The PDK used here is ASAP7 with modified .lib files: the timing, capacitance and power values were changed, while the .lef, .gds and wire RC files are unchanged. All results below are for the modified .lib, and differ from what the original PDK gives.

===== src/rtl/spi_master_param_if.sv =====
// spi_master_param_if: controller-side and serial-side signals of spi_master_param.
// The master modport is the SPI master's view; the slave modport is the
// controlling logic / off-block side that drives requests and MISO.
interface spi_master_param_if #(
  parameter int DATA_WIDTH = 8,
  parameter int NUM_SLAVES = 3,
  parameter int SEL_W      = 2
);
  logic                  start;
  logic [SEL_W-1:0]      slaveSelect;
  logic                  cpol;
  logic                  cpha;
  logic [DATA_WIDTH-1:0] masterDataToSend;
  logic [DATA_WIDTH-1:0] masterDataReceived;
  logic                  busy;
  logic                  done;
  logic                  SCLK;
  logic [NUM_SLAVES-1:0] CS;
  logic                  MOSI;
  logic                  MISO;

  modport master (
    input  start, slaveSelect, cpol, cpha, masterDataToSend, MISO,
    output masterDataReceived, busy, done, SCLK, CS, MOSI
  );

  modport slave (
    output start, slaveSelect, cpol, cpha, masterDataToSend, MISO,
    input  masterDataReceived, busy, done, SCLK, CS, MOSI
  );
endinterface


===== src/rtl/spi_master_param.sv =====
// spi_master_param: parametrised SPI master, all four CPOL/CPHA modes,
// configurable word width, slave count and SCLK half-period (CLK_DIV).
// Optional feature macro: SPI_MASTER_LSB_FIRST_EN selects LSB-first bit order
// (received bits fill from the MSB); default is MSB first.
module spi_master_param #(
  parameter int DATA_WIDTH = 8,
  parameter int NUM_SLAVES = 3,
  parameter int SEL_W      = 2,
  parameter int CLK_DIV    = 1
) (
  input  logic                  clk,
  input  logic                  reset,
  spi_master_param_if.master    bus
);

  localparam int DIV_W  = (CLK_DIV > 1) ? $clog2(CLK_DIV) : 1;
  localparam int EDGE_W = $clog2(2 * DATA_WIDTH);
  localparam logic [DIV_W-1:0]  DIV_LAST  = DIV_W'(CLK_DIV - 1);
  localparam logic [EDGE_W-1:0] EDGE_LAST = EDGE_W'(2 * DATA_WIDTH - 1);

  typedef enum logic [2:0] {IDLE, SETUP, TRANSFER, HOLD, DONE} state_t;

  state_t                state;
  logic [DIV_W-1:0]      div_cnt;
  logic [EDGE_W-1:0]     edge_cnt;
  logic [DATA_WIDTH-1:0] tx_sh;
  logic [DATA_WIDTH-1:0] rx_sh;
  logic                  cpol_q;
  logic                  cpha_q;
  logic                  sel_ok;

`ifdef SPI_MASTER_LSB_FIRST_EN
  function automatic logic first_bit(input logic [DATA_WIDTH-1:0] w);
    return w[0];
  endfunction
  function automatic logic [DATA_WIDTH-1:0] shift_tx(input logic [DATA_WIDTH-1:0] w);
    return w >> 1;
  endfunction
  function automatic logic [DATA_WIDTH-1:0] shift_rx(input logic [DATA_WIDTH-1:0] w, input logic b);
    return {b, w[DATA_WIDTH-1:1]};
  endfunction
`else
  function automatic logic first_bit(input logic [DATA_WIDTH-1:0] w);
    return w[DATA_WIDTH-1];
  endfunction
  function automatic logic [DATA_WIDTH-1:0] shift_tx(input logic [DATA_WIDTH-1:0] w);
    return w << 1;
  endfunction
  function automatic logic [DATA_WIDTH-1:0] shift_rx(input logic [DATA_WIDTH-1:0] w, input logic b);
    return {w[DATA_WIDTH-2:0], b};
  endfunction
`endif

  // Requests to a non-existent slave are dropped without leaving IDLE
  always_comb sel_ok = ({1'b0, bus.slaveSelect} < (SEL_W + 1)'(NUM_SLAVES));

  // Transaction sequencer: state, counters, shift registers and all registered outputs
  always_ff @(posedge clk or negedge reset) begin
    if (!reset) begin
      state                  <= IDLE;
      div_cnt                <= '0;
      edge_cnt               <= '0;
      tx_sh                  <= '0;
      rx_sh                  <= '0;
      cpol_q                 <= 1'b0;
      cpha_q                 <= 1'b0;
      bus.SCLK               <= 1'b0;
      bus.CS                 <= '1;
      bus.MOSI               <= 1'b0;
      bus.busy               <= 1'b0;
      bus.done               <= 1'b0;
      bus.masterDataReceived <= '0;
    end else begin
      bus.done <= 1'b0;
      case (state)
        IDLE: begin
          if (bus.start && sel_ok) begin
            cpol_q   <= bus.cpol;
            cpha_q   <= bus.cpha;
            bus.SCLK <= bus.cpol;
            bus.CS   <= ~(NUM_SLAVES'(1) << bus.slaveSelect);
            bus.busy <= 1'b1;
            div_cnt  <= '0;
            edge_cnt <= '0;
            rx_sh    <= '0;
            // CPHA=0 presents the first bit before the first (sampling) edge
            if (!bus.cpha) begin
              bus.MOSI <= first_bit(bus.masterDataToSend);
              tx_sh    <= shift_tx(bus.masterDataToSend);
            end else begin
              tx_sh    <= bus.masterDataToSend;
            end
            state <= SETUP;
          end
        end
        SETUP: begin
          if (div_cnt == DIV_LAST) begin
            div_cnt <= '0;
            state   <= TRANSFER;
          end else begin
            div_cnt <= div_cnt + 1'b1;
          end
        end
        TRANSFER: begin
          if (div_cnt == DIV_LAST) begin
            div_cnt  <= '0;
            bus.SCLK <= ~bus.SCLK;
            // Even edge_cnt is a leading edge (edges counted from zero)
            if (!edge_cnt[0]) begin
              if (cpha_q) begin
                bus.MOSI <= first_bit(tx_sh);
                tx_sh    <= shift_tx(tx_sh);
              end else begin
                rx_sh <= shift_rx(rx_sh, bus.MISO);
              end
            end else begin
              if (cpha_q) begin
                rx_sh <= shift_rx(rx_sh, bus.MISO);
              end else if (edge_cnt != EDGE_LAST) begin
                bus.MOSI <= first_bit(tx_sh);
                tx_sh    <= shift_tx(tx_sh);
              end
            end
            if (edge_cnt == EDGE_LAST) begin
              edge_cnt <= '0;
              state    <= HOLD;
            end else begin
              edge_cnt <= edge_cnt + 1'b1;
            end
          end else begin
            div_cnt <= div_cnt + 1'b1;
          end
        end
        HOLD: begin
          if (div_cnt == DIV_LAST) begin
            div_cnt                <= '0;
            bus.CS                 <= '1;
            bus.busy               <= 1'b0;
            bus.done               <= 1'b1;
            bus.masterDataReceived <= rx_sh;
            state                  <= DONE;
          end else begin
            div_cnt <= div_cnt + 1'b1;
          end
        end
        DONE: begin
          state <= IDLE;
        end
        default: begin
          state <= IDLE;
        end
      endcase
    end
  end

endmodule

===== src/flat_wrapper.sv =====
// flat-port wrapper written by rule: the top's interface ports become plain ports
module spi_master_param_flat 
#(
  parameter int DATA_WIDTH = 8,
  parameter int NUM_SLAVES = 3,
  parameter int SEL_W      = 2,
  parameter int CLK_DIV    = 1
)
  (clk, reset, bus_start, bus_slaveSelect, bus_cpol, bus_cpha, bus_masterDataToSend, bus_MISO, bus_masterDataReceived, bus_busy, bus_done, bus_SCLK, bus_CS, bus_MOSI);
  spi_master_param_if #(.DATA_WIDTH(DATA_WIDTH), .NUM_SLAVES(NUM_SLAVES), .SEL_W(SEL_W)) bus_i ();
  input  logic clk;
  input  logic reset;
  input wire logic [$bits(bus_i.start)-1:0] bus_start;
  input wire logic [$bits(bus_i.slaveSelect)-1:0] bus_slaveSelect;
  input wire logic [$bits(bus_i.cpol)-1:0] bus_cpol;
  input wire logic [$bits(bus_i.cpha)-1:0] bus_cpha;
  input wire logic [$bits(bus_i.masterDataToSend)-1:0] bus_masterDataToSend;
  input wire logic [$bits(bus_i.MISO)-1:0] bus_MISO;
  output wire logic [$bits(bus_i.masterDataReceived)-1:0] bus_masterDataReceived;
  output wire logic [$bits(bus_i.busy)-1:0] bus_busy;
  output wire logic [$bits(bus_i.done)-1:0] bus_done;
  output wire logic [$bits(bus_i.SCLK)-1:0] bus_SCLK;
  output wire logic [$bits(bus_i.CS)-1:0] bus_CS;
  output wire logic [$bits(bus_i.MOSI)-1:0] bus_MOSI;
  assign bus_i.start = bus_start;
  assign bus_i.slaveSelect = bus_slaveSelect;
  assign bus_i.cpol = bus_cpol;
  assign bus_i.cpha = bus_cpha;
  assign bus_i.masterDataToSend = bus_masterDataToSend;
  assign bus_i.MISO = bus_MISO;
  assign bus_masterDataReceived = bus_i.masterDataReceived;
  assign bus_busy = bus_i.busy;
  assign bus_done = bus_i.done;
  assign bus_SCLK = bus_i.SCLK;
  assign bus_CS = bus_i.CS;
  assign bus_MOSI = bus_i.MOSI;
  spi_master_param #(.DATA_WIDTH(DATA_WIDTH), .NUM_SLAVES(NUM_SLAVES), .SEL_W(SEL_W), .CLK_DIV(CLK_DIV)) u_core (.clk(clk), .reset(reset), .bus(bus_i));
endmodule

===== config.mk =====
export PLATFORM = asap7
export DESIGN_NAME = spi_master_param_flat
export DESIGN_NICKNAME = d
export VERILOG_FILES = /design/src/rtl/spi_master_param_if.sv /design/src/rtl/spi_master_param.sv /design/src/flat_wrapper.sv
export SDC_FILE = /design/constraint.sdc
export NUM_CORES = 1
export LEC_CHECK = 0
export ABC_AREA = 1
export BUFFER_PORTS_ARGS = -buffer_cell BUFx3_ASAP7_75t_R
export CORE_UTILIZATION = 35
export CORNER = WC
export DETAILED_ROUTE_END_ITERATION = 8
export HOLD_SLACK_MARGIN = 8.0
export SLEW_MARGIN = 20
export SYNTH_ARGS = -nofsm -noshare
export SYNTH_HDL_FRONTEND = slang
export SYNTH_SLANG_ARGS = --single-unit
export TNS_END_PERCENT = 5
export WC_NLDM_LIB_FILES = /design/modified/asap7sc7p5t_AO_RVT_SS_nldm_211120.lib /design/modified/asap7sc7p5t_INVBUF_RVT_SS_nldm_220122.lib /design/modified/asap7sc7p5t_OA_RVT_SS_nldm_211120.lib /design/modified/asap7sc7p5t_SIMPLE_RVT_SS_nldm_211120.lib /design/modified/asap7sc7p5t_SEQ_RVT_SS_nldm_220123.lib

===== constraint.sdc =====
# times in ps, capacitances in fF
create_clock -name clk -period 440 [get_ports clk]
set_clock_uncertainty 20 [all_clocks]
set_input_delay 88 -clock clk [delete_from_list [all_inputs] [get_ports clk]]
set_output_delay 88 -clock clk [all_outputs]
set_load 5 [all_outputs]

===== asap7_excerpts/config.mk =====
# Excerpt of asap7/config.mk
# The design's config.mk overrides what is set with ?=.
export DONT_USE_CELLS          = *x1p*_ASAP7* *xp*_ASAP7*
export DONT_USE_CELLS          += SDF* ICG*
export IO_PLACER_H             ?= M4
export IO_PLACER_V             ?= M5
export MIN_ROUTING_LAYER       ?= M2
export MIN_CLK_ROUTING_LAYER   ?= M4
export MAX_ROUTING_LAYER       ?= M7

===== asap7_excerpts/tech.lef =====
# Excerpt of asap7/lef/asap7_tech_1x_201209.lef
LAYER M2
  TYPE ROUTING ;
  DIRECTION HORIZONTAL ;
  WIDTH 0.018 ;
  PITCH 0.045 0.036 ;
END M2
LAYER M3
  TYPE ROUTING ;
  DIRECTION VERTICAL ;
  PITCH 0.036 ;
  WIDTH 0.018 ;
END M3
LAYER M4
  TYPE ROUTING ;
  DIRECTION HORIZONTAL ;
  PITCH 0.048 ;
  WIDTH 0.024 ;
END M4
LAYER M5
  TYPE ROUTING ;
  DIRECTION VERTICAL ;
  PITCH 0.048 ;
  WIDTH 0.024 ;
END M5
LAYER M6
  TYPE ROUTING ;
  DIRECTION HORIZONTAL ;
  PITCH 0.064 ;
  WIDTH 0.032 ;
END M6
LAYER M7
  TYPE ROUTING ;
  DIRECTION VERTICAL ;
  PITCH 0.064 ;
  WIDTH 0.032 ;
  TYPE ROUTING ;
  DIRECTION VERTICAL ;
END M7
# Excerpt of asap7/lef/asap7sc7p5t_28_R_1x_220121a.lef
SITE asap7sc7p5t
  CLASS CORE ;
  SIZE 0.054 BY 0.270 ;
END asap7sc7p5t

===== asap7_excerpts/setRC.tcl =====
# Excerpt of asap7/setRC.tcl
# Resistance in kohm and capacitance in fF, per um of wire. Final timing uses extracted values instead.
set_layer_rc -layer M2 -resistance 4.62311E-02 -capacitance 1.84542E-01
set_layer_rc -layer M3 -resistance 3.63251E-02 -capacitance 1.53955E-01
set_layer_rc -layer M4 -resistance 2.03083E-02 -capacitance 1.89434E-01
set_layer_rc -layer M5 -resistance 1.93005E-02 -capacitance 1.71593E-01
set_layer_rc -layer M6 -resistance 1.18619E-02 -capacitance 1.76146E-01
set_layer_rc -layer M7 -resistance 1.25311E-02 -capacitance 1.47030E-01
set_wire_rc -signal -resistance 3.23151E-02 -capacitance 1.73323E-01
set_wire_rc -clock -resistance 5.13971E-02 -capacitance 1.44549E-01

===== asap7_excerpts/modified/cells.lib =====
/* modified .lib (not the original values) */
/* Excerpt of the modified library that the flow read. It holds, for a selection of cell families,
   the type with the most total area after synthesis of the first run. Some cells of the worst setup
   path after layout of the first run are included. Some of that path's arcs have their delay table,
   with only the index points near the path's slews and loads. Of an arc's conditions, only those
   that set its delay on the path are kept. The other tables are samples, cut to their first index
   points. All files have the units and conditions of the first. Everything else is left out. */
/* /design/modified/asap7sc7p5t_AO_RVT_SS_nldm_211120.lib (modified) */
library (asap7sc7p5t_AO_RVT_SS_nldm_211120) {
  delay_model : table_lookup;
  capacitive_load_unit (1,ff);
  leakage_power_unit : "1pW";
  time_unit : "1ps";
  voltage_unit : "1V";
  input_threshold_pct_fall : 50;
  input_threshold_pct_rise : 50;
  nom_voltage : 0.63;
  output_threshold_pct_fall : 50;
  output_threshold_pct_rise : 50;
  slew_lower_threshold_pct_fall : 10;
  slew_lower_threshold_pct_rise : 10;
  slew_upper_threshold_pct_fall : 90;
  slew_upper_threshold_pct_rise : 90;
  lu_table_template (delay_template_7x7_x1) {
    variable_1 : input_net_transition;
    variable_2 : total_output_net_capacitance;
  }
  power_lut_template (power_template_7x7_x1) {
    variable_1 : input_transition_time;
    variable_2 : total_output_net_capacitance;
  }
  cell (AO21x1_ASAP7_75t_R) {
    area : 0.08748;
    leakage_power () {
      value : 2345.49;
    }
    pin (Y) {
      direction : output;
      function : "(A1 * A2) + (B)";
      timing () {
        related_pin : "A1";
        timing_sense : positive_unate;
        timing_type : combinational;
        cell_rise (delay_template_7x7_x1) {
          index_1 ("5, 10");
          index_2 ("0.72, 1.44, 2.88");
          values ( \
            "28.7006, 34.8079, 46.0599", \
            "30.1693, 36.2802, 47.5305" \
          );
        }
      }
      internal_power () {
        related_pin : "B";
        when : "(!A1 * !A2)";
        rise_power (power_template_7x7_x1) {
          index_1 ("5, 10");
          index_2 ("0.72, 1.44, 2.88");
          values ( \
            "0.0503661, 0.0520184, 0.0532811", \
            "0.0489072, 0.0506234, 0.0520054" \
          );
        }
      }
    }
    pin (A1) {
      direction : input;
      capacitance : 0.545376;
      rise_capacitance : 0.545376;
      fall_capacitance : 0.537484;
    }
    pin (A2) {
      direction : input;
      capacitance : 0.559947;
      rise_capacitance : 0.559695;
      fall_capacitance : 0.559947;
    }
    pin (B) {
      direction : input;
      capacitance : 0.560889;
      rise_capacitance : 0.556861;
      fall_capacitance : 0.560889;
    }
  }
}
/* /design/modified/asap7sc7p5t_INVBUF_RVT_SS_nldm_220122.lib (modified) */
library (asap7sc7p5t_INVBUF_RVT_SS_nldm_211120) {
  lu_table_template (delay_template_7x7_x1) {
    variable_1 : input_net_transition;
    variable_2 : total_output_net_capacitance;
  }
  cell (BUFx3_ASAP7_75t_R) {
    area : 0.08748;
    pin (Y) {
      direction : output;
      function : "A";
      timing () {
        related_pin : "A";
        timing_sense : positive_unate;
        timing_type : combinational;
        cell_fall (delay_template_7x7_x1) {
          index_1 ("40, 80, 160");
          index_2 ("2.88, 5.76");
          values ( \
            "42.8275, 48.8434", \
            "54.3998, 60.6792", \
            "69.4543, 76.3362" \
          );
        }
      }
    }
    pin (A) {
      direction : input;
      capacitance : 0.693494;
      rise_capacitance : 0.693434;
      fall_capacitance : 0.693494;
    }
  }
  cell (BUFx6f_ASAP7_75t_R) {
    area : 0.1458;
    leakage_power () {
      value : 13635.1;
    }
    pin (Y) {
      direction : output;
      function : "A";
    }
    pin (A) {
      direction : input;
      capacitance : 1.3207;
      rise_capacitance : 1.3207;
      fall_capacitance : 1.31926;
    }
  }
  cell (INVx1_ASAP7_75t_R) {
    area : 0.04374;
    leakage_power () {
      value : 1315.31;
    }
    pin (Y) {
      direction : output;
      function : "!A";
    }
    pin (A) {
      direction : input;
      capacitance : 0.567191;
      rise_capacitance : 0.567191;
      fall_capacitance : 0.56655;
    }
  }
  cell (INVx6_ASAP7_75t_R) {
    area : 0.11664;
    pin (Y) {
      direction : output;
      function : "!A";
      timing () {
        related_pin : "A";
        timing_sense : negative_unate;
        timing_type : combinational;
        cell_rise (delay_template_7x7_x1) {
          index_1 ("20, 40, 80");
          index_2 ("5.76, 11.52, 23.04");
          values ( \
            "18.7198, 25.8228, 40.102", \
            "24.9483, 34.2391, 48.7032", \
            "32.9111, 46.0408, 64.9866" \
          );
        }
      }
    }
    pin (A) {
      direction : input;
      capacitance : 3.16727;
      rise_capacitance : 3.16727;
      fall_capacitance : 3.16357;
    }
  }
}
/* /design/modified/asap7sc7p5t_OA_RVT_SS_nldm_211120.lib (modified) */
library (asap7sc7p5t_OA_RVT_SS_nldm_211120) {
  lu_table_template (delay_template_7x7_x1) {
    variable_1 : input_net_transition;
    variable_2 : total_output_net_capacitance;
  }
  power_lut_template (power_template_7x7_x1) {
    variable_1 : input_transition_time;
    variable_2 : total_output_net_capacitance;
  }
  cell (OAI21x1_ASAP7_75t_R) {
    area : 0.11664;
    leakage_power () {
      value : 3035.64;
    }
    pin (Y) {
      direction : output;
      function : "(!A1 * !A2) + (!B)";
      timing () {
        related_pin : "B";
        timing_sense : negative_unate;
        timing_type : combinational;
        when : "(!A1 * A2)";
        cell_rise (delay_template_7x7_x1) {
          index_1 ("10, 20, 40, 80");
          index_2 ("0.72, 1.44");
          values ( \
            "9.40197, 11.6976", \
            "12.3394, 15.1326", \
            "16.2884, 20.1895", \
            "21.1757, 26.7025" \
          );
        }
      }
      internal_power () {
        related_pin : "B";
        when : "(!A1 * A2)";
        rise_power (power_template_7x7_x1) {
          index_1 ("5, 10");
          index_2 ("0.72, 1.44, 2.88");
          values ( \
            "0.25771, 0.260934, 0.263764", \
            "0.253129, 0.256347, 0.260909" \
          );
        }
      }
    }
    pin (A1) {
      direction : input;
      capacitance : 1.22361;
      rise_capacitance : 1.22361;
      fall_capacitance : 1.21199;
    }
    pin (A2) {
      direction : input;
      capacitance : 1.0405;
      rise_capacitance : 1.0405;
      fall_capacitance : 1.03827;
    }
    pin (B) {
      direction : input;
      capacitance : 1.3894;
      rise_capacitance : 1.3883;
      fall_capacitance : 1.3894;
    }
  }
}
/* /design/modified/asap7sc7p5t_SIMPLE_RVT_SS_nldm_211120.lib (modified) */
library (asap7sc7p5t_SIMPLE_RVT_SS_nldm_211120) {
  lu_table_template (delay_template_7x7_x1) {
    variable_1 : input_net_transition;
    variable_2 : total_output_net_capacitance;
  }
  cell (AND3x1_ASAP7_75t_R) {
    area : 0.08748;
    leakage_power () {
      value : 2080.76;
    }
    pin (Y) {
      direction : output;
      function : "(A * B * C)";
      timing () {
        related_pin : "C";
        timing_sense : positive_unate;
        timing_type : combinational;
        cell_rise (delay_template_7x7_x1) {
          index_1 ("20, 40");
          index_2 ("0.72, 1.44, 2.88");
          values ( \
            "31.4651, 36.3959, 44.9996", \
            "34.6364, 39.5864, 48.1725" \
          );
        }
      }
    }
    pin (A) {
      direction : input;
      capacitance : 0.641942;
      rise_capacitance : 0.640044;
      fall_capacitance : 0.641942;
    }
    pin (B) {
      direction : input;
      capacitance : 0.598026;
      rise_capacitance : 0.598026;
      fall_capacitance : 0.587321;
    }
    pin (C) {
      direction : input;
      capacitance : 0.597101;
      rise_capacitance : 0.597101;
      fall_capacitance : 0.584328;
    }
  }
  cell (NAND2x1_ASAP7_75t_R) {
    area : 0.08748;
    leakage_power () {
      value : 1988.8;
    }
    pin (Y) {
      direction : output;
      function : "(!A) + (!B)";
      timing () {
        related_pin : "B";
        timing_sense : negative_unate;
        timing_type : combinational;
        cell_fall (delay_template_7x7_x1) {
          index_1 ("40, 80");
          index_2 ("1.44, 2.88");
          values ( \
            "24.9264, 33.651", \
            "32.4158, 44.4799" \
          );
        }
      }
    }
    pin (A) {
      direction : input;
      capacitance : 1.06363;
      rise_capacitance : 1.06363;
      fall_capacitance : 1.02628;
    }
    pin (B) {
      direction : input;
      capacitance : 1.06311;
      rise_capacitance : 1.063;
      fall_capacitance : 1.06311;
    }
  }
  cell (NOR2x1_ASAP7_75t_R) {
    area : 0.08748;
    leakage_power () {
      value : 1636.56;
    }
    pin (Y) {
      direction : output;
      function : "(!A * !B)";
    }
    pin (A) {
      direction : input;
      capacitance : 0.883793;
      rise_capacitance : 0.858306;
      fall_capacitance : 0.883793;
    }
    pin (B) {
      direction : input;
      capacitance : 0.898315;
      rise_capacitance : 0.898315;
      fall_capacitance : 0.896695;
    }
  }
  cell (NOR2x2_ASAP7_75t_R) {
    area : 0.1458;
    pin (Y) {
      direction : output;
      function : "(!A * !B)";
      timing () {
        related_pin : "B";
        timing_sense : negative_unate;
        timing_type : combinational;
        cell_fall (delay_template_7x7_x1) {
          index_1 ("20, 40");
          index_2 ("1.44, 2.88, 5.76");
          values ( \
            "15.4548, 19.2301, 26.2905", \
            "20.5564, 25.7306, 33.7582" \
          );
        }
      }
    }
    pin (A) {
      direction : input;
      capacitance : 1.70152;
      rise_capacitance : 1.65303;
      fall_capacitance : 1.70152;
    }
    pin (B) {
      direction : input;
      capacitance : 1.81159;
      rise_capacitance : 1.81159;
      fall_capacitance : 1.80922;
    }
  }
  cell (OR4x1_ASAP7_75t_R) {
    area : 0.10206;
    leakage_power () {
      value : 1208.55;
    }
    pin (Y) {
      direction : output;
      function : "(A) + (B) + (C) + (D)";
      timing () {
        related_pin : "A";
        timing_sense : positive_unate;
        timing_type : combinational;
        cell_rise (delay_template_7x7_x1) {
          index_1 ("5, 10, 20");
          index_2 ("0.72, 1.44");
          values ( \
            "15.4666, 19.3818", \
            "16.9701, 20.886", \
            "19.8069, 23.731" \
          );
        }
      }
    }
    pin (A) {
      direction : input;
      capacitance : 0.553988;
      rise_capacitance : 0.553988;
      fall_capacitance : 0.55117;
    }
    pin (B) {
      direction : input;
      capacitance : 0.50988;
      rise_capacitance : 0.503481;
      fall_capacitance : 0.50988;
    }
    pin (C) {
      direction : input;
      capacitance : 0.505853;
      rise_capacitance : 0.497947;
      fall_capacitance : 0.505853;
    }
    pin (D) {
      direction : input;
      capacitance : 0.524946;
      rise_capacitance : 0.515291;
      fall_capacitance : 0.524946;
    }
  }
  cell (TIEHIx1_ASAP7_75t_R) {
    area : 0.04374;
    leakage_power () {
      value : 1.88463;
    }
    pin (H) {
      direction : output;
      function : "1";
    }
  }
  cell (XOR2x2_ASAP7_75t_R) {
    area : 0.16038;
    leakage_power () {
      value : 5826.01;
    }
    pin (Y) {
      direction : output;
      function : "(A * !B) + (!A * B)";
      timing () {
        related_pin : "A";
        timing_sense : positive_unate;
        timing_type : combinational;
        when : "!B";
        cell_rise (delay_template_7x7_x1) {
          index_1 ("5, 10, 20");
          index_2 ("1.44, 2.88");
          values ( \
            "39.5239, 46.8292", \
            "41.2666, 48.5564", \
            "44.2688, 51.5583" \
          );
        }
      }
    }
    pin (A) {
      direction : input;
      capacitance : 0.855728;
      rise_capacitance : 0.791342;
      fall_capacitance : 0.855728;
    }
    pin (B) {
      direction : input;
      capacitance : 0.910168;
      rise_capacitance : 0.910168;
      fall_capacitance : 0.902084;
    }
  }
}
/* /design/modified/asap7sc7p5t_SEQ_RVT_SS_nldm_220123.lib (modified) */
library (asap7sc7p5t_SEQ_RVT_SS_nldm_220123) {
  lu_table_template (delay_template_7x7) {
    variable_1 : input_net_transition;
    variable_2 : total_output_net_capacitance;
  }
  power_lut_template (passive_power_template_7x1) {
    variable_1 : input_transition_time;
  }
  cell (DFFASRHQNx1_ASAP7_75t_R) {
    area : 0.37908;
    leakage_power () {
      value : 4805.27;
    }
    pin (QN) {
      direction : output;
      function : "IQN";
      timing () {
        related_pin : "CLK";
        timing_sense : non_unate;
        timing_type : rising_edge;
        cell_fall (delay_template_7x7) {
          index_1 ("20, 40, 80");
          index_2 ("0.72, 1.44, 2.88, 5.76");
          values ( \
            "113.36, 125.703, 144.452, 171.571", \
            "122.475, 134.817, 153.578, 180.679", \
            "137.016, 149.406, 168.168, 195.297" \
          );
        }
      }
    }
    pin (CLK) {
      direction : input;
      capacitance : 0.442662;
      rise_capacitance : 0.442662;
      fall_capacitance : 0.442064;
      internal_power () {
        when : "(!D * !RESETN * !SETN * !QN)";
        rise_power (passive_power_template_7x1) {
          index_1 ("5, 10, 20");
          values ( \
            "0.203777, 0.202268, 0.199878" \
          );
        }
      }
    }
    pin (D) {
      direction : input;
      capacitance : 0.538367;
      rise_capacitance : 0.538367;
      fall_capacitance : 0.532127;
    }
    pin (RESETN) {
      direction : input;
      capacitance : 0.718106;
      rise_capacitance : 0.718106;
      fall_capacitance : 0.715087;
    }
    pin (SETN) {
      direction : input;
      capacitance : 1.04694;
      rise_capacitance : 1.04694;
      fall_capacitance : 1.04642;
    }
    ff (IQN,IQNN) {
      clear : "!SETN";
      clocked_on : "CLK";
      next_state : "!D";
      preset : "!RESETN";
    }
  }
}

The following results are with the modified .lib, not the original.
# == The excerpt's cells in the synthesized netlist of the first run ==
# synth_cells_by_type
cell_type,count,area_um2
DFFASRHQNx1,39,14.784
OAI21x1,21,2.449
AO21x1,22,1.925
INVx1,35,1.531
NOR2x1,17,1.487
NAND2x1,13,1.137
AND3x1,12,1.050
NOR2x2,6,0.875
OR4x1,8,0.816
BUFx6f,3,0.437
XOR2x2,1,0.160
INVx6,1,0.117
TIEHIx1,1,0.044
other types (16),51,5.584
total,230,32.397

# == Slew, load and delay along the final worst setup path of the first run ==
# With extracted wires. A load is pins plus wire; the timer also models wire resistance, so a delay can differ from the table's value at that load.
# layout_launch
kind,register -> register
launch_clock_arrival_ps,90.8
# layout_path_arcs
cell_type,pins,edge_in_out,input_wire_delay_ps,input_slew_ps,output_load_fF,arc_delay_ps,out_arrival_ps
DFFASRHQNx1,CLK->QN,rise->fall,0.0,67.2,1.46,145.0,235.8
BUFx3,A->Y,fall->fall,0.1,59.0,3.23,49.0,284.9
INVx6,A->Y,fall->rise,0.3,21.2,5.26,18.3,303.4
AND3x2,A->Y,rise->rise,0.5,21.1,5.22,49.5,353.5
BUFx6f,A->Y,rise->rise,0.6,42.5,17.96,51.5,405.6
NAND2x1,B->Y,rise->fall,5.3,58.0,1.49,28.6,439.5
OAI21x1,B->Y,fall->rise,0.1,32.2,0.74,14.8,454.5
AND3x1,C->Y,rise->rise,0.1,28.7,1.91,40.5,495.1
NOR2x2,B->Y,rise->fall,0.2,31.6,0.57,15.6,510.9
# layout_capture
t_arrival_ps,510.9
required_time_ps,508.7
setup_slack_ps,-2.2

The following results are with the modified .lib, not the original.
==> flow_metrics.py, run 1 <==
metrics = {
    "place": {
        "dp.cells": 381,
        "io_buffers": 30,
        "gp_congestion": 0.5385,
        "dp_hpwl_microns": 404.8,
    },
    "detailed_routing": {
        "antenna_left": 0,
        "post_drt_wl_per_cell_microns": 1.429,
        "routed_wl_microns": 570,
        "drt_iter0_drc": 76,
        "drt_pass1_iterations": 3,
        "vias_per_cell": 5.516,
        "drc": 0,
        "vias": 2201,
    },
    "finish": {
        "area.growth.synth_to_final_pct": 27.72,
        "fill_cells": 486,
        "mostFrequentLayoutCells": "39 x DFFASRHQNx1, 39 x TIEHIx1, 36 x BUFx3, 34 x INVx1, 25 x BUFx2",
        "fin_nets": 344,
        "drive_above_1_share_pct": 31.91,
        "antenna_cells": 0,
        "finalNonFillerCells": 399,
    },
    "synth": {
        "ys_warn_count": 1,
        "synth.avg_cell_area_sq_um": 0.1409,
        "synth.cell_area_sq_um": 32.40,
        "syn_inst": 230,
        "synth.distinct_cells": 29,
        "async_flop_share_pct": 100.0,
        "synth_flop_cell": "DFFASRHQNx1",
        "synth-seq-area-share_pct": 45.63,
        "ys_ff_latch": 39,
    },
    "power": {
        "p_per_area_nw_per_um2": 11500,
        "leakage_nw": 703.0,
        "power.total_mw": 0.4759,
        "vdd_drop_max_v": 0.003114,
    },
    "critical_path": {
        "critical_path_class": "register to register",
        "r2r_start": "u_core.state[1]",
        "cp-end-kind": "register",
        "reg2reg_depth": 8,
        "arrival_ps": 511,
        "cp.required_ps": 509,
        "r2r-end": "u_core.tx_sh[5]",
        "worst_setup_path_start_kind": "register",
        "rrSetupSlack_ps": -2,
        "crit_fanout": 14,
    },
    "clocking": {
        "cts_max_level": 2,
        "cts_tree": "built",
        "cts_made_buffers": 5,
        "cts-root-buf": "BUFx2",
        "clk_path_buf_depth": 2,
        "clock_latency_ps": 91,
        "clk_pin_slew_ps": 67,
        "cts_sinks": 39,
    },
    "sta": {
        "fin_crit_sh_pct": 100.5,
        "min_period_ps": 442.2,
        "relSlewSlack_pct": 51.73,
        "slew_violations": 0,
        "finalHoldViolations": 0,
        "setup_viol": 1,
        "grt_setup_unrepaired": "true",
        "fmax_mhz": 2261,
        "worstMarginPinSlew_ps": 154.5,
        "setup_slack_ps": -2.202,
    },
    "run": {
        "drv_cap": 0,
    },
    "outcome": {
        "status": "finished with violations",
        "violations": "setup timing",
    },
    "grt": {
        "grt_pass1_vias": 2229,
        "grt_pass1_wl_microns": 990,
        "grt.overflow.total": 0,
        "grtUsageTotal_pct": 5.564,
        "grt_max_degree": 22,
    },
    "min_path": {
        "min-delay-start": "bus_cpha",
        "hold_end": "u_core.cpha_q",
        "holdPathStages": 3,
        "hold_class": "input pin to register",
    },
    "floorplan": {
        "die_h_microns": 11.62,
        "rows": 35,
        "fp.dieW_microns": 11.62,
        "ios": 31,
        "dieArea_sq_um": 135.0,
        "core-area_sq_um": 90.32,
        "start_util_pct": 35.87,
    },
}
-- state kept, by name (all words and copies together) (netlist names), 3 cells and up --
signal,count
u_core.bus.CS,3
u_core.bus.masterDataReceived,8
u_core.edge_cnt,4
u_core.rx_sh,8
u_core.state,3
u_core.tx_sh,8
-- power by group --
part	internal, mW	switching (mW)	total, mW
sequential	0.125	0.0220	0.147
clock	0.0131	0.0301	0.0433
combinational	0.0973	0.188	0.286
-- layout make-up --
cell class,count,area (sq um),area share (%)
Tie cell,39,1.706,4.123
Inverter,38,1.779,4.299
Timing Repair Buffer,61,5.336,12.90
Tap cell,70,2.041,4.933
Clock inverter,2,0.1895,0.4581
Sequential cell,39,14.78,35.73
Clock buffer,6,0.5395,1.304
Multi-Input combinational cell,144,15.00,36.26
-- logic make-up after synthesis --
logic type / share of synthesized area (%)
DFF: 45.63
buffers and inverters: 8.731
other: 0.1350
AOI/OAI and AO/OA: 19.08
xor gates and xnor gates: 0.4950
and+or+nand+nor: 25.92
-- per-layer routing --
layer / vias up / global-route usage, % / routed length (microns)
M7: - / 0 / 0
M6: 0 / 0 / 0
M5: 0 / 2.234 / 27
M4: 26 / 1.626 / 32
M3: 62 / 11.01 / 264
M2: 1206 / 12.40 / 246
M1: 907 / - / -
-- worst max-delay path, stage by stage (launching register included) --
cell and delay [ps]:
DFFASRHQNx1 145, BUFx3 49, INVx6 18, AND3x2 50
BUFx6f 52, NAND2x1 29, OAI21x1 15, AND3x1 41
NOR2x2 16
-- per-stage QoR --
step | setup slack [ps] | cell area, sq um | util [%] | hold slack (ps) | setup TNS (ps)
final | -2.202 | 41.38 | 45.81 | 20.80 | -2.202
after global routing | -18.71 | 41.38 | 45.81 | 14.85 | -137.7
after CTS | -8.658 | 41.01 | 45.41 | 10.98 | -130.4
after detailed placement | -24.86 | 39.66 | 43.91 | 88.81 | -205.4
after global placement | -19.70 | 39.66 | 43.91 | 90.19 | -167.6
after floorplan | -0.8175 | 34.19 | - | 11.45 | -6.210
-- Yosys cell counts, drive strengths merged, types with 5 or more instances --
cell type	count	area (sq um)
OAI21	21	2.449
AND3	15	1.458
NOR2	23	2.362
NAND2	13	1.137
INV	38	1.764
AO21	22	1.925
OR4	8	0.8165
OR3	6	0.5249
AND2	11	1.079
AOI21	10	1.166
AND4	5	0.5540
BUF	9	1.064
DFFASRHQN	39	14.78
-- repair_timing --
item	in CTS	in global routing
setup buffers	0	2
hold endpoints to repair	38	1
hold buffers	6	1
pin swaps	2	2
cloned	1	0
resized for setup	4	2
setup endpoints to repair	27	32
-- worst max-delay path by stage --
stage / slack [ps] / to / start
CTS: -9 / u_core.edge_cnt[2] / u_core.state[1]
finish: -2 / u_core.tx_sh[5] / u_core.state[1]
global placement: -20 / u_core.rx_sh[1] / u_core.state[1]
global route: -19 / u_core.tx_sh[5] / u_core.state[1]
detailed placement: -25 / u_core.rx_sh[1] / u_core.state[1]
floorplan: -0.8 / u_core.rx_sh[1] / u_core.state[1]
Power figures use the tool's default switching activity.
==> inputs of run 2 (changes only) <==
--- a/config.mk
+++ b/config.mk
@@ -9,6 +9,7 @@
 export BUFFER_PORTS_ARGS = -buffer_cell BUFx3_ASAP7_75t_R
 export CORE_UTILIZATION = 35
 export CORNER = WC
+export CTS_BUF_LIST = BUFx8_ASAP7_75t_R
 export DETAILED_ROUTE_END_ITERATION = 8
 export HOLD_SLACK_MARGIN = 8.0
 export SLEW_MARGIN = 20
The following results are with the modified .lib, not the original.
==> flow_metrics.py, run 2 (synthesized netlist as in run 1, its figures left out) <==
metrics = {
    "clocking": {
        "cts_max_level": 2,
        "clk_pin_slew_ps": 27,
        "clock_latency_ps": 74,
        "clk_path_buf_depth": 2,
        "cts_tree": "built",
        "cts-root-buf": "BUFx8",
        "cts_sinks": 39,
        "cts_made_buffers": 5,
    },
    "finish": {
        "fill_cells": 487,
        "antenna_cells": 0,
        "fin_nets": 337,
        "drive_above_1_share_pct": 30.43,
        "mostFrequentLayoutCells": "39 x DFFASRHQNx1, 39 x TIEHIx1, 37 x BUFx3, 34 x INVx1, 22 x AO21x1",
        "largest_registers": "u_core.bus.masterDataReceived (8), u_core.rx_sh (8), u_core.tx_sh (8)",
        "final_core_util_pct": 45.96,
        "area.growth.synth_to_final_pct": 28.13,
    },
    "sta": {
        "fmax_mhz": 2320,
        "fin_crit_sh_pct": 97.94,
        "hold_ws_ps": 8.710,
        "slew_violations": 0,
        "min_period_ps": 431.0,
        "finalHoldViolations": 0,
        "worstMarginPinSlew_ps": 196.2,
        "setup_viol": 0,
        "grt_setup_unrepaired": "true",
        "relSlewSlack_pct": 38.68,
    },
    "place": {
        "dp_hpwl_microns": 404.8,
        "io_buffers": 30,
        "gp_congestion": 0.5385,
    },
    "floorplan": {
        "die_h_microns": 11.62,
        "core-area_sq_um": 90.32,
        "dieArea_sq_um": 135.0,
        "ios": 31,
        "start_util_pct": 35.87,
        "fp.dieW_microns": 11.62,
        "rows": 35,
    },
    "outcome": {
        "status": "completed",
    },
    "grt": {
        "grt_max_degree": 40,
        "grtUsageTotal_pct": 5.282,
        "grt_pass1_wl_microns": 946,
        "grt_pass1_vias": 2142,
        "grt.overflow.total": 0,
    },
    "critical_path": {
        "cp-end-kind": "register",
        "cp_common_cell": "BUFx3",
        "path_delay_family": "flip-flops",
        "arrival_ps": 448,
        "max_stage_delay_ps": 129,
        "crit_chain": "BUFx3 -> INVx6 -> AND3x2 -> BUFx3 -> NOR2x1 -> AO21x1 -> OAI21x1",
        "worst_setup_path_start_kind": "register",
        "cp.required_ps": 457,
        "critical_path_class": "register to register",
        "path_buf_inv": 3,
        "crit_fanout": 7,
        "cp_slowest_cell": "DFFASRHQNx1",
    },
    "power": {
        "power.total_mw": 0.4953,
        "p_per_area_nw_per_um2": 11930,
        "vdd_drop_max_v": 0.003155,
        "leakage_nw": 727.5,
    },
    "detailed_routing": {
        "post_drt_wl_per_cell_microns": 1.413,
        "routed_wl_microns": 554,
        "vias_per_cell": 5.597,
        "antenna_left": 0,
        "drt_pass1_iterations": 4,
        "vias": 2194,
        "drc": 0,
        "drt_iter0_drc": 62,
    },
    "min_path": {
        "hold_class": "input pin to asynchronous set/reset pin",
    },
    "run": {
        "drv_cap": 0,
    },
}
run 2: cell count changes in the layout (fill, tap and decap cells not counted):
cell,previous run,this run
BUFx12f,0,1
BUFx2,25,12
BUFx3,36,37
BUFx6f,5,4
BUFx8,1,6
run 2: layout make-up:
cell class	instances	area (sq um)	area share, %
multi-input combinational	144	15.00	36.14
sequential	39	14.78	35.62
timing repair buffer	54	4.957	11.94
tap	70	2.041	4.917
inverter	38	1.779	4.285
tie	39	1.706	4.110
clock buffer	6	1.050	2.529
clock inverter	2	0.1895	0.4566
run 2: layer usage:
layer,vias up,GRT usage [%],wire (microns)
M7,-,0,0
M1,893,-,-
M5,0,2.234,30
M2,1198,11.86,232
M3,72,10.21,256
M6,0,0,0
M4,31,1.655,34
run 2: stage by stage:
stage | setup TNS [ps] | cells | setup slack, ps | area (sq um)
after CTS | 0 | 389 | 1.573 | 40.96
after detailed placement | -205.4 | 381 | -24.86 | 39.66
after floorplan | -6.210 | 268 | -0.8175 | 34.19
final | 0 | 392 | 9.047 | 41.51
after global routing | -7.070 | 392 | -1.078 | 41.51
after global placement | -167.6 | 381 | -19.70 | 39.66
run 2: power by group:
group          internal [mW]  leakage, nW  switching (mW)
Combinational         0.0992          570           0.188
Clock                 0.0286         53.6          0.0311
Sequential             0.125          103          0.0221
Total                  0.253          727           0.242
run 2: final timing paths:
path / from / endpoint / slack, ps / cells after the start
min in group clk: bus_MISO / u_core.rx_sh[0] / 27 / 4
min reg2reg: u_core.rx_sh[7] / u_core.rx_sh[7] / 89 / 1
max reg2reg: u_core.state[1] / u_core.bus.SCLK / 9 / 7
min: reset / u_core.bus.masterDataReceived[2] / 9 / 1
max: u_core.state[1] / u_core.bus.SCLK / 9 / 7
max in group asynchronous: reset / u_core.bus.CS[0] / 275 / 1
run 2: what timing repair did:
action,in CTS,in global routing
setup endpoints to repair,15,23
hold buffers,0,0
pin swaps,1,3
cloned,0,1
setup buffers,0,2
resized for setup,4,4
